$ cat src/rtl/inv_resp_checker_settle_timer.sv
// -----------------------------------------------------------------------------
// settle_timer
//   Loadable down-counter. Loading takes priority; otherwise the count
//   decrements once per cycle and parks at zero.
//
//   Ports:
//     clk    in   1   rising-edge clock
//     rst_n  in   1   asynchronous active-low reset (count -> 0)
//     load   in   1   load val this cycle
//     val    in   W   reload value
//     zero   out  1   count is zero (decoded from the count register)
// -----------------------------------------------------------------------------
module settle_timer #(
    parameter int W = 8
) (
    input  logic         clk,
    input  logic         rst_n,
    input  logic         load,
    input  logic [W-1:0] val,
    output logic         zero
);

    logic [W-1:0] count;

    always_ff @(posedge clk or negedge rst_n) begin
        if (!rst_n) begin
            count <= '0;
        end else if (load) begin
            count <= val;
        end else if (count != '0) begin
            count <= count - 1'b1;
        end
    end

    assign zero = (count == '0);

endmodule

$ cat config.mk
export PLATFORM = ihp-sg13g2
export DESIGN_NAME = settle_timer
export DESIGN_NICKNAME = d
export VERILOG_FILES = /design/src/rtl/inv_resp_checker_settle_timer.sv
export SDC_FILE = /design/constraint.sdc
export NUM_CORES = 1
export LEC_CHECK = 0
export BUFFER_PORTS_ARGS = -buffer_cell sg13g2_buf_2
export CORE_AREA = 17 17 80 83
export CTS_BUF_LIST = sg13g2_buf_4
export DETAILED_ROUTE_END_ITERATION = 6
export DIE_AREA = 0 0 97 100
export REMOVE_ABC_BUFFERS = 1
export SETUP_SLACK_MARGIN = 0.15
export SKIP_CTS_REPAIR_TIMING = 1
export SLEW_MARGIN = 20
export SYNTH_ARGS = -nofsm -noshare
export SYNTH_HDL_FRONTEND = slang
export SYNTH_SLANG_ARGS = --single-unit
export TNS_END_PERCENT = 10
$ cat constraint.sdc
create_clock -name clk -period 1.2 [get_ports clk]
set_clock_uncertainty 0.15 [all_clocks]
set_input_delay 0 -clock clk [delete_from_list [all_inputs] [get_ports clk]]
set_output_delay 0 -clock clk [all_outputs]
set_load 0.01 [all_outputs]
Yosys cells after proc, flatten, opt, wreduce, memory -nomap -nowiden
Cells that the tools add are included.
{"block": "totals", "input_bits": 11, "regBits": 8, "output_inout_bits": 1}
{"block": "op_classes", "mux": 2, "addsub": 1, "n_reduce_logical": 3}
{"cell": "$mux 8", "n": 2}
{"cell": "$logic_not 8->1", "n": 1}
{"cell": "$reduce_bool 8->1", "n": 1}
{"cell": "$sub 8x1->8 const B", "n": 1}
{"cell": "$reduce_bool 2->1", "n": 1}

Logic depth before layout (Yosys ltp)
Gate-level depths: netlist (run 1).
{"block": "logic_depth", "depth_word": 3, "ltp_mapped": 5}

Worst setup path after synthesis (run 1)
OpenSTA, ideal clock, no wires.
{"block": "synth_timing", "kind": "reg2reg", "start": "reg count[0]", "end": "reg count[6]", "stages_incl_launch_ff": 6, "period_less_slack_ps": 1117, "arrival_ps": 845, "required_time_ps": 928, "setup_ps": 122, "slack_ps": 83, "path_cell_list": "dfrbpq_1 or4_1 buf_4 nor3_2 mux2_1 mux2_1"}
{"block": "synth_via", "elab_chain_cells": 3}
{"item": "from (decl)", "line": "23", "source": "logic [W-1:0] count;"}
{"item": "from (signal assigned)", "line": "29", "source": "count <= val;"}
{"item": "from (signal assigned)", "line": "31", "source": "count <= count - 1'b1;"}
{"item": "$sub 8x1->8", "line": "31"}
{"item": "$mux 8", "line": "30", "source": "end else if (count != '0) begin"}
{"item": "$mux 8", "line": "28", "source": "end else if (load) begin"}
Several ways; a longest one is shown, not always the timed one. The select of a mux whose other input is x is not followed.
A chain may end at the register's enable or synchronous reset.

Worst setup path after layout (run 1)
{"block": "layout_timing", "start": "reg count[2]", "end": "reg count[6]"}
The elaborated chain is that of the path after synthesis.

==> impl_metrics.csv, run 1 <==
group,metric,value,unit
run_status,status,"complete, but fails checks",
run_status,violations,"hold timing",
placed_design,place_area,891,sq um
global_routing,grt_pass1_wl,2250,microns
cells_and_area,top_register,"count",
die,core-area,3770,sq um
clocking,tritoncts,"built",
global_routing,grt_pass1_vias,396,
yosys,ys_ff_latch,8,
detailed_routing,wl_per_cell,20.1,microns
cells_and_area,largest_register_ffs,8,
critical_path,critPathMaxFanout,3,
critical_path,worst-setup-path-type,"flop to flop",
cells_and_area,drive_above_1_share,31.0,%
sta,rsz0062_at_grt,"yes",
critical_path,critPathRequiredTime,1090,ps
sta,whs,-80.2,ps
cells_and_area,reg.largest.list,"count: 8 flops",
global_routing,grt_usage,2.28,%
sta,finalMaxSlewViolations,0,
power,report.power.total,0.657,mW
die,dieWidth,97,microns
critical_path,timing.critical_path.from_type,"flop",
sta,fin_crit_sh,90.0,%
cells_and_area,final_cells,71,
detailed_routing,routed_via_density,5.62,
sta,hold_viol,3,
cells_and_area,syn2layout_area_growth,42.7,%
placed_design,gp_congestion,0.481,
detailed_routing,wl,1430,microns
cells_and_area,layout.nets,84,
detailed_routing,ant_nets,0,
die,die_h,100,microns
die,rows,16,
sta,max_freq,926,MHz
detailed_routing,drc,0,
power,clockPowerShare,22.3,%
clocking,cts_sinks,8,
yosys,synthXorXnorAreaFrac,1.84,%
yosys,synthCells,46,
die,tap_cells,0,
placed_design,placedCellCount,58,
power,vdd_drop_max,0.00325,V
sta,setup_violations,0,
detailed_routing,first_pass_iters,4,
clocking,clock_path_buffers,2,
sta,worstMarginPinSlew,149,ps
power,swShare,17.1,%
yosys,synth.area.mux_share,4.59,%
cells_and_area,nFillCells,258,
yosys,synth_warnings,1,
placed_design,port_buffers,11,
yosys,syn_area,791,sq um
cells_and_area,diodes,0,
power,p_leak,172,nW
power,pwr-share-comb,14.5,%
detailed_routing,via_count,399,
power,cell_internal_pwr,0.544,mW
power,p_sw,0.113,mW
cells_and_area,fin_area,1130,sq um
clocking,cts.htree.levels,1,
global_routing,grt_overflow,0,
yosys,syn_avg_cell_area,17.2,sq um
critical_path,end_kind,"flop",
sta,worst_slack,120,ps
critical_path,cp.arrival,970,ps
clocking,clkTransAtPathRegs,30,ps
die,ioPinCount,12,
job,cap_viol_max_count,0,
detailed_routing,metal3WireLength,725,microns
sta,slew_headroom,94.0,%
placed_design,hpwl,1100,microns
detailed_routing,initialDrtViolationCount,13,
power,pwr-share-seq,63.3,%
sta,drv_fanout,0,
yosys,yosys.area_share.simple,24.3,%
yosys,seq_area_frac_synth,49.5,%
sta,setup_tns,0,ps
global_routing,grt_max_degree,9,
clocking,clk_latency,160,ps
global_routing,antenna_found_initial,0,
yosys,ys_types,20,
placed_design,post-place-ws,119,ps
yosys,synth_compound_area_share,15.6,%
power,p_per_area,582,nW/um^2
detailed_routing,metal2_length,702,microns
worst_hold_path,min_path_type,"input port to flop",
yosys,synth_comb_area_leader,"simple AND/OR/NAND/NOR gates",
sta,post-route-min-period,1080,ps
clocking,cts-root-buf,"buf_4",
die,die_area,9700,sq um
detailed_routing,route.metal4.wl,0,microns
die,floorplan.initialDensity,21.0,%
clocking,numCtsBuffers,3,
[through the flow]
stage          utilization, %  hold slack [ps]
6_report                 29.9            -80.2
5_1_grt                  29.9            -38.2
4_1_cts                  24.8             -148
3_5_place_dp             23.6             24.0
3_3_place_gp             23.6             16.7
2_1_floorplan               -            -71.1
[power groups by stage]
stage	Sequential [mW]	Clock [mW]	Combinational, mW
3_5_place_dp	0.415	0	0.0726
3_3_place_gp	0.414	0	0.0716
2_1_floorplan	0.411	0	0.0438
5_1_grt	0.419	0.158	0.106
6_report	0.416	0.146	0.0951
4_1_cts	0.412	0.150	0.0730
[cell type report]
class                      count  area (sq um)  share of cell area (%)
clock buffer                   3          43.5                    3.86
inverter                       2          10.9                   0.965
multi-input combinational     34           388                    34.4
sequential                     8           394                    34.9
timing repair buffer          24           292                    25.9
[critical path, stage by stage (launching register included)]
cell and delay [ps]:
dfrbpq_1 190, or4_1 230, nor3_2 100, mux2_1 180, mux2_1 110
[cells in the mapped netlist]
cell type	count	area, sq um
buf_1	1	7.26
nand2_1	3	21.8
nor2b_2	1	12.7
mux2_1	2	36.3
nor2b_1	2	18.1
dfrbpq_1	8	392
inv_1	2	10.9
buf_4	1	14.5
nand2b_1	1	9.07
a21oi_1	2	18.1
nor2_1	3	21.8
xor2_1	1	14.5
nor4_1	2	21.8
or4_1	1	14.5
nor3_2	1	16.3
a22oi_1	2	21.7
a21o_1	3	38.1
or3_2	2	29.0
o21ai_1	5	45.4
nor3_1	3	27.2
[per-layer routing]
metal	share of wire, %	track usage, %	vias up
Metal4	0	0	0
Metal2	49	5.70	176
Metal1	-	-	223
Metal3	51	3.72	0
Metal5	0	0	-
[cells by family after synthesis]
kind of cell | after synthesis
AO/OA/AOI/OAI | 12
XOR/XNOR | 1
buffers and inverters | 4
flip-flops | 8
multiplexers | 2
AND/OR/NAND/NOR | 19
[placed cells by master, fill, tap and decap left out, types with 2 or more instances in the layout]
cell type,n
buf_1,2
nor3_1,3
nor2_1,3
a22oi_1,2
a21oi_1,2
mux2_1,2
a21o_1,3
inv_1,2
or3_2,2
nor2b_1,2
o21ai_1,5
buf_4,4
buf_2,11
dlygate4sd3_1,10
nor4_2,2
dfrbpq_1,7
nand2_1,3
[path summary, 6_finish.rpt]
| path | startpoint | end | slack, ps | cells after the start |
|---|---|---|---|---|
| max | count[2]$_DFFE_PN0P_ | count[6]$_DFFE_PN0P_ | 120 | 4 |
| min | load | count[2]$_DFFE_PN0P_ | -80 | 3 |
| max reg2reg | count[2]$_DFFE_PN0P_ | count[6]$_DFFE_PN0P_ | 120 | 4 |
| min reg2reg | count[3]$_DFFE_PN0P_ | count[3]$_DFFE_PN0P_ | 190 | 2 |
| max in group asynchronous | rst_n | count[0]$_DFFE_PN0P_ | 570 | 2 |
| min in group asynchronous | rst_n | count[4]$_DFFE_PN0P_ | 300 | 2 |
Note: power is estimated with default switching activity, not from simulation.
==> run 2: changes to the inputs <==
Settings changed: BUFFER_PORTS_ARGS -buffer_cell sg13g2_buf_2 to default, DONT_BUFFER_PORTS from default to 1.
==> impl_metrics.csv, run 2 (synthesized netlist as in run 1, its figures left out) <==
group,metric,value,unit
global_routing,grt_usage,2.32,%
power,vdd_drop_max,0.00199,V
detailed_routing,wl,1400,microns
sta,max_freq,921,MHz
cells_and_area,final_cells,56,
power,pwr-share-seq,66.0,%
global_routing,grt_max_degree,16,
sta,fin_crit_sh,90.5,%
clocking,clock_path_buffers,2,
placed_design,placedCellCount,47,
power,pwr-share-comb,11.0,%
placed_design,gp_congestion,0.478,
detailed_routing,routed_via_density,5.88,
clocking,cts_sinks,8,
clocking,cts.htree.levels,1,
run_status,violations,"hold timing",
worst_hold_path,min_path_type,"input port to flop",
sta,post-route-min-period,1090,ps
detailed_routing,ant_nets,0,
critical_path,critPathMaxFanout,2,
sta,rsz0062_at_grt,"yes",
detailed_routing,via_count,329,
placed_design,hpwl,1100,microns
critical_path,critPathRequiredTime,1100,ps
power,swShare,16.4,%
global_routing,antenna_found_initial,0,
cells_and_area,layout.nets,69,
detailed_routing,first_pass_iters,4,
die,die_h,100,microns
cells_and_area,seqCellArea,396,sq um
global_routing,grt_pass1_wl,2240,microns
sta,whs,-228,ps
sta,setup_violations,0,
clocking,clk_latency,160,ps
cells_and_area,nFillCells,264,
power,clockPowerShare,23.0,%
critical_path,end_kind,"flop",
power,p_leak,181,nW
cells_and_area,largest_register_ffs,8,
die,ioPinCount,12,
detailed_routing,wl_per_cell,25.0,microns
power,p_per_area,676,nW/um^2
sta,hold_viol,8,
die,dieWidth,97,microns
cells_and_area,multiInputGateArea,377,sq um
critical_path,worst-setup-path-type,"flop to flop",
die,floorplan.initialDensity,21.0,%
cells_and_area,reg.largest.list,"count: 8 flops",
sta,worstMarginPinSlew,239,ps
detailed_routing,initialDrtViolationCount,44,
die,rows,16,
die,core-area,3770,sq um
run_status,status,"complete, but fails checks",
clocking,cts-root-buf,"buf_4",
placed_design,port_buffers,0,
clocking,tritoncts,"built",
cells_and_area,layout_common_cells,"6 x dfrbpq_1, 5 x o21ai_1, 4 x dlygate4sd3_1",
global_routing,grt_overflow,0,
cells_and_area,final_common_cell,"dfrbpq_1",
power,p_sw,0.103,mW
cells_and_area,diodes,0,
sta,slew_headroom,90.5,%
clocking,clkTransAtPathRegs,30,ps
cells_and_area,syn2layout_area_growth,17.9,%
sta,drv_fanout,0,
die,die_area,9700,sq um
die,tap_cells,0,
critical_path,cp.arrival,980,ps
cells_and_area,drive_above_1_share,21.4,%
clocking,numCtsBuffers,3,
sta,setup_tns,0,ps
detailed_routing,drc,0,
sta,finalMaxSlewViolations,0,
critical_path,timing.critical_path.from_type,"flop",
job,cap_viol_max_count,0,
cells_and_area,top_register,"count",
power,cell_internal_pwr,0.527,mW
global_routing,grt_pass1_vias,325,
[run 2: cell count changes in the layout (fill, tap and decap cells not counted)]
cell           before  now
dfrbpq_2            1    2
dfrbpq_1            7    6
nor4_1              0    1
buf_4               4    3
buf_1               2    3
buf_2              11    2
nor4_2              2    1
dlygate4sd3_1      10    4
[run 2: area by class of cell]
class | count | share of cell area [%]
Sequential cell | 8 | 42.4
Multi-Input combinational cell | 34 | 40.5
Timing Repair Buffer | 9 | 11.3
Clock buffer | 3 | 4.67
Inverter | 2 | 1.17
[run 2: final timing paths]
path                                      start  slack [ps]                   end  cells after the start
setup / recovery           count[0]$_DFFE_PN0P_         110  count[6]$_DFFE_PN0P_                      4
hold / removal                             load        -230  count[4]$_DFFE_PN0P_                      1
setup reg to reg           count[0]$_DFFE_PN0P_         110  count[6]$_DFFE_PN0P_                      4
hold reg to reg            count[7]$_DFFE_PN0P_         200  count[7]$_DFFE_PN0P_                      2
max in group asynchronous                 rst_n         520  count[0]$_DFFE_PN0P_                      1
min in group asynchronous                 rst_n         360  count[2]$_DFFE_PN0P_                      1
[run 2: worst max-delay path: stages (launching register included)]
cell      delay [ps]
dfrbpq_1         170
or4_1            240
nor3_2           120
mux2_1           180
mux2_1           110
[run 2: metal layers]
layer	global-route usage, %	wire [microns]	vias to the layer above
Metal5	0	0	-
Metal4	0	6	0
Metal3	3.27	691	2
Metal2	6.50	701	137
Metal1	-	-	190
[run 2: metrics by stage]
| stage | setup slack, ps | total power [mW] | area (sq um) | util, % | hold slack (ps) |
|---|---|---|---|---|---|
| 6_report | 114 | 0.630 | 933 | 24.7 | -228 |
| 4_1_cts | 95.2 | 0.619 | 835 | 22.1 | -229 |
| 5_1_grt | 63.2 | 0.660 | 933 | 24.7 | -223 |
| 2_1_floorplan | 66.5 | 0.455 | 769 | - | -71.1 |
| 3_3_place_gp | 132 | 0.466 | 791 | 21.0 | -64.7 |
| 3_5_place_dp | 112 | 0.469 | 791 | 21.0 | -57.7 |
[run 2: power groups by stage]
stage / clock (mW) / combinational (mW) / sequential, mW
floorplan: 0 / 0.0438 / 0.411
CTS: 0.153 / 0.0544 / 0.412
global placement: 0 / 0.0532 / 0.413
finish: 0.145 / 0.0692 / 0.416
global route: 0.163 / 0.0784 / 0.419
detailed placement: 0 / 0.0539 / 0.415
==> run 3: changes to the inputs <==
Settings changed: PLACE_DENSITY from default to 0.38.
==> impl_metrics.csv, run 3 (synthesized netlist as in run 1, its figures left out) <==
group,metric,value,unit
critical_path,cp.arrival,990,ps
critical_path,slowest_stage,"or4_1",
sta,rsz0062_at_grt,"yes",
critical_path,reg2reg_depth,4,
power,swShare,17.5,%
critical_path,critPathRequiredTime,1100,ps
die,rows,16,
detailed_routing,first_pass_iters,2,
sta,hold_viol,1,
sta,worst_slack,107,ps
die,die_h,100,microns
global_routing,grt_pass1_vias,346,
clocking,clk_latency,160,ps
sta,slew_headroom,88.7,%
cells_and_area,top_register,"count",
sta,setup_tns,0,ps
critical_path,cp_top_family,"simple AND/OR/NAND/NOR gates",
detailed_routing,metal3WireLength,810,microns
cells_and_area,final_common_cell,"dlygate4sd3_1",
sta,setup_violations,0,
power,cell_internal_pwr,0.534,mW
power,pwr-share-seq,63.2,%
clocking,cts_sinks,8,
placed_design,gp_congestion,0.460,
placed_design,hpwl,1060,microns
detailed_routing,wl_per_cell,23.6,microns
clocking,clock_path_buffers,2,
cells_and_area,diodes,0,
global_routing,grt_max_degree,16,
cells_and_area,reg.largest.list,"count: 8 flops",
critical_path,timing.critical_path.from_type,"flop",
run_status,status,"complete, but fails checks",
critical_path,path_cells,"or4_1, nor3_2, mux2_1, mux2_1",
critical_path,end_kind,"flop",
cells_and_area,layout_common_cells,"9 x dlygate4sd3_1, 8 x dfrbpq_1, 5 x o21ai_1, 5 x buf_1",
placed_design,placedCellCount,48,
worst_hold_path,holdPathStages,1,
detailed_routing,routed_via_density,6.05,
worst_hold_path,min_path_type,"input port to flop",
cells_and_area,syn2layout_area_growth,27.1,%
die,die_area,9700,sq um
clocking,cts-root-buf,"buf_4",
detailed_routing,drc,0,
cells_and_area,drive_above_1_share,12.9,%
clocking,clkTransAtPathRegs,40,ps
detailed_routing,initialDrtViolationCount,4,
clocking,tritoncts,"built",
detailed_routing,top_layer,"Metal3",
sta,whs,-185,ps
power,clockPowerShare,23.4,%
critical_path,critPathMaxFanout,2,
detailed_routing,metal2_length,656,microns
critical_path,worst-setup-path-type,"flop to flop",
cells_and_area,largest_register_ffs,8,
power,p_leak,176,nW
power,p_sw,0.113,mW
clocking,numCtsBuffers,3,
global_routing,grt_usage,2.30,%
die,core-area,3770,sq um
clocking,cts.htree.levels,1,
sta,fin_crit_sh,91.1,%
detailed_routing,wl,1470,microns
sta,worstMarginPinSlew,284,ps
sta,drv_fanout,1,
placed_design,post-place-ws,127,ps
cells_and_area,layout.nets,75,
global_routing,grt_pass1_wl,2170,microns
critical_path,path_common_cell,"mux2_1",
die,floorplan.initialDensity,21.0,%
power,pwr-share-comb,13.4,%
power,vdd_drop_max,0.00250,V
placed_design,port_buffers,0,
detailed_routing,ant_nets,0,
critical_path,crit_path_max_incr_delay,230,ps
detailed_routing,via_count,375,
critical_path,critPathBufInv,0,
die,dieWidth,97,microns
detailed_routing,route.metal4.wl,0,microns
cells_and_area,final_cells,62,
power,p_per_area,644,nW/um^2
sta,max_freq,915,MHz
sta,finalMaxSlewViolations,0,
global_routing,grt_overflow,0,
critical_path,path_depth,4,
job,cap_viol_max_count,0,
sta,post-route-min-period,1090,ps
die,tap_cells,0,
run_status,violations,"hold timing, fanout limit",
cells_and_area,nFillCells,272,
global_routing,antenna_found_initial,0,
die,ioPinCount,12,
==> run 3: per-layer routing <==
metal   global-route usage, %  vias to the layer above
Metal1                      -                      202
Metal2                   4.69                      173
Metal3                   4.48                        0
Metal4                      0                        0
Metal5                      0                        -
==> run 3: metrics by stage <==
step | power [mW] | utilization (%) | hold slack, ps | area (sq um)
final | 0.647 | 26.6 | -185 | 1010
after global routing | 0.678 | 26.6 | -192 | 1010
after CTS | 0.624 | 22.3 | -231 | 842
after detailed placement | 0.470 | 21.2 | -56.8 | 798
after global placement | 0.470 | 21.2 | -62.1 | 798
after floorplan | 0.455 | - | -71.1 | 769
==> run 3: final cells by class <==
type | count | area (sq um) | share of cell area [%]
inverter | 2 | 10.9 | 1.08
multi-input combinational | 34 | 367 | 36.5
timing repair buffer | 15 | 192 | 19.1
sequential | 8 | 392 | 39.0
clock buffer | 3 | 43.5 | 4.33
==> run 3: final timing paths <==
path / slack (ps) / endpoint / from
worst max-delay path: 110 / count[6]$_DFFE_PN0P_ / count[0]$_DFFE_PN0P_
worst min-delay path: -190 / count[6]$_DFFE_PN0P_ / val[6]
worst max register to register: 110 / count[6]$_DFFE_PN0P_ / count[0]$_DFFE_PN0P_
worst min register to register: 210 / count[7]$_DFFE_PN0P_ / count[7]$_DFFE_PN0P_
max in group asynchronous: 520 / count[6]$_DFFE_PN0P_ / rst_n
min in group asynchronous: 360 / count[2]$_DFFE_PN0P_ / rst_n
==> run 3: power by group through the flow <==
stage	clock network [mW]	logic [mW]	registers (mW)
after floorplan	0	0.0438	0.411
after global placement	0	0.0574	0.413
after detailed placement	0	0.0583	0.412
after CTS	0.157	0.0583	0.409
after global routing	0.170	0.0964	0.412
final	0.152	0.0866	0.409
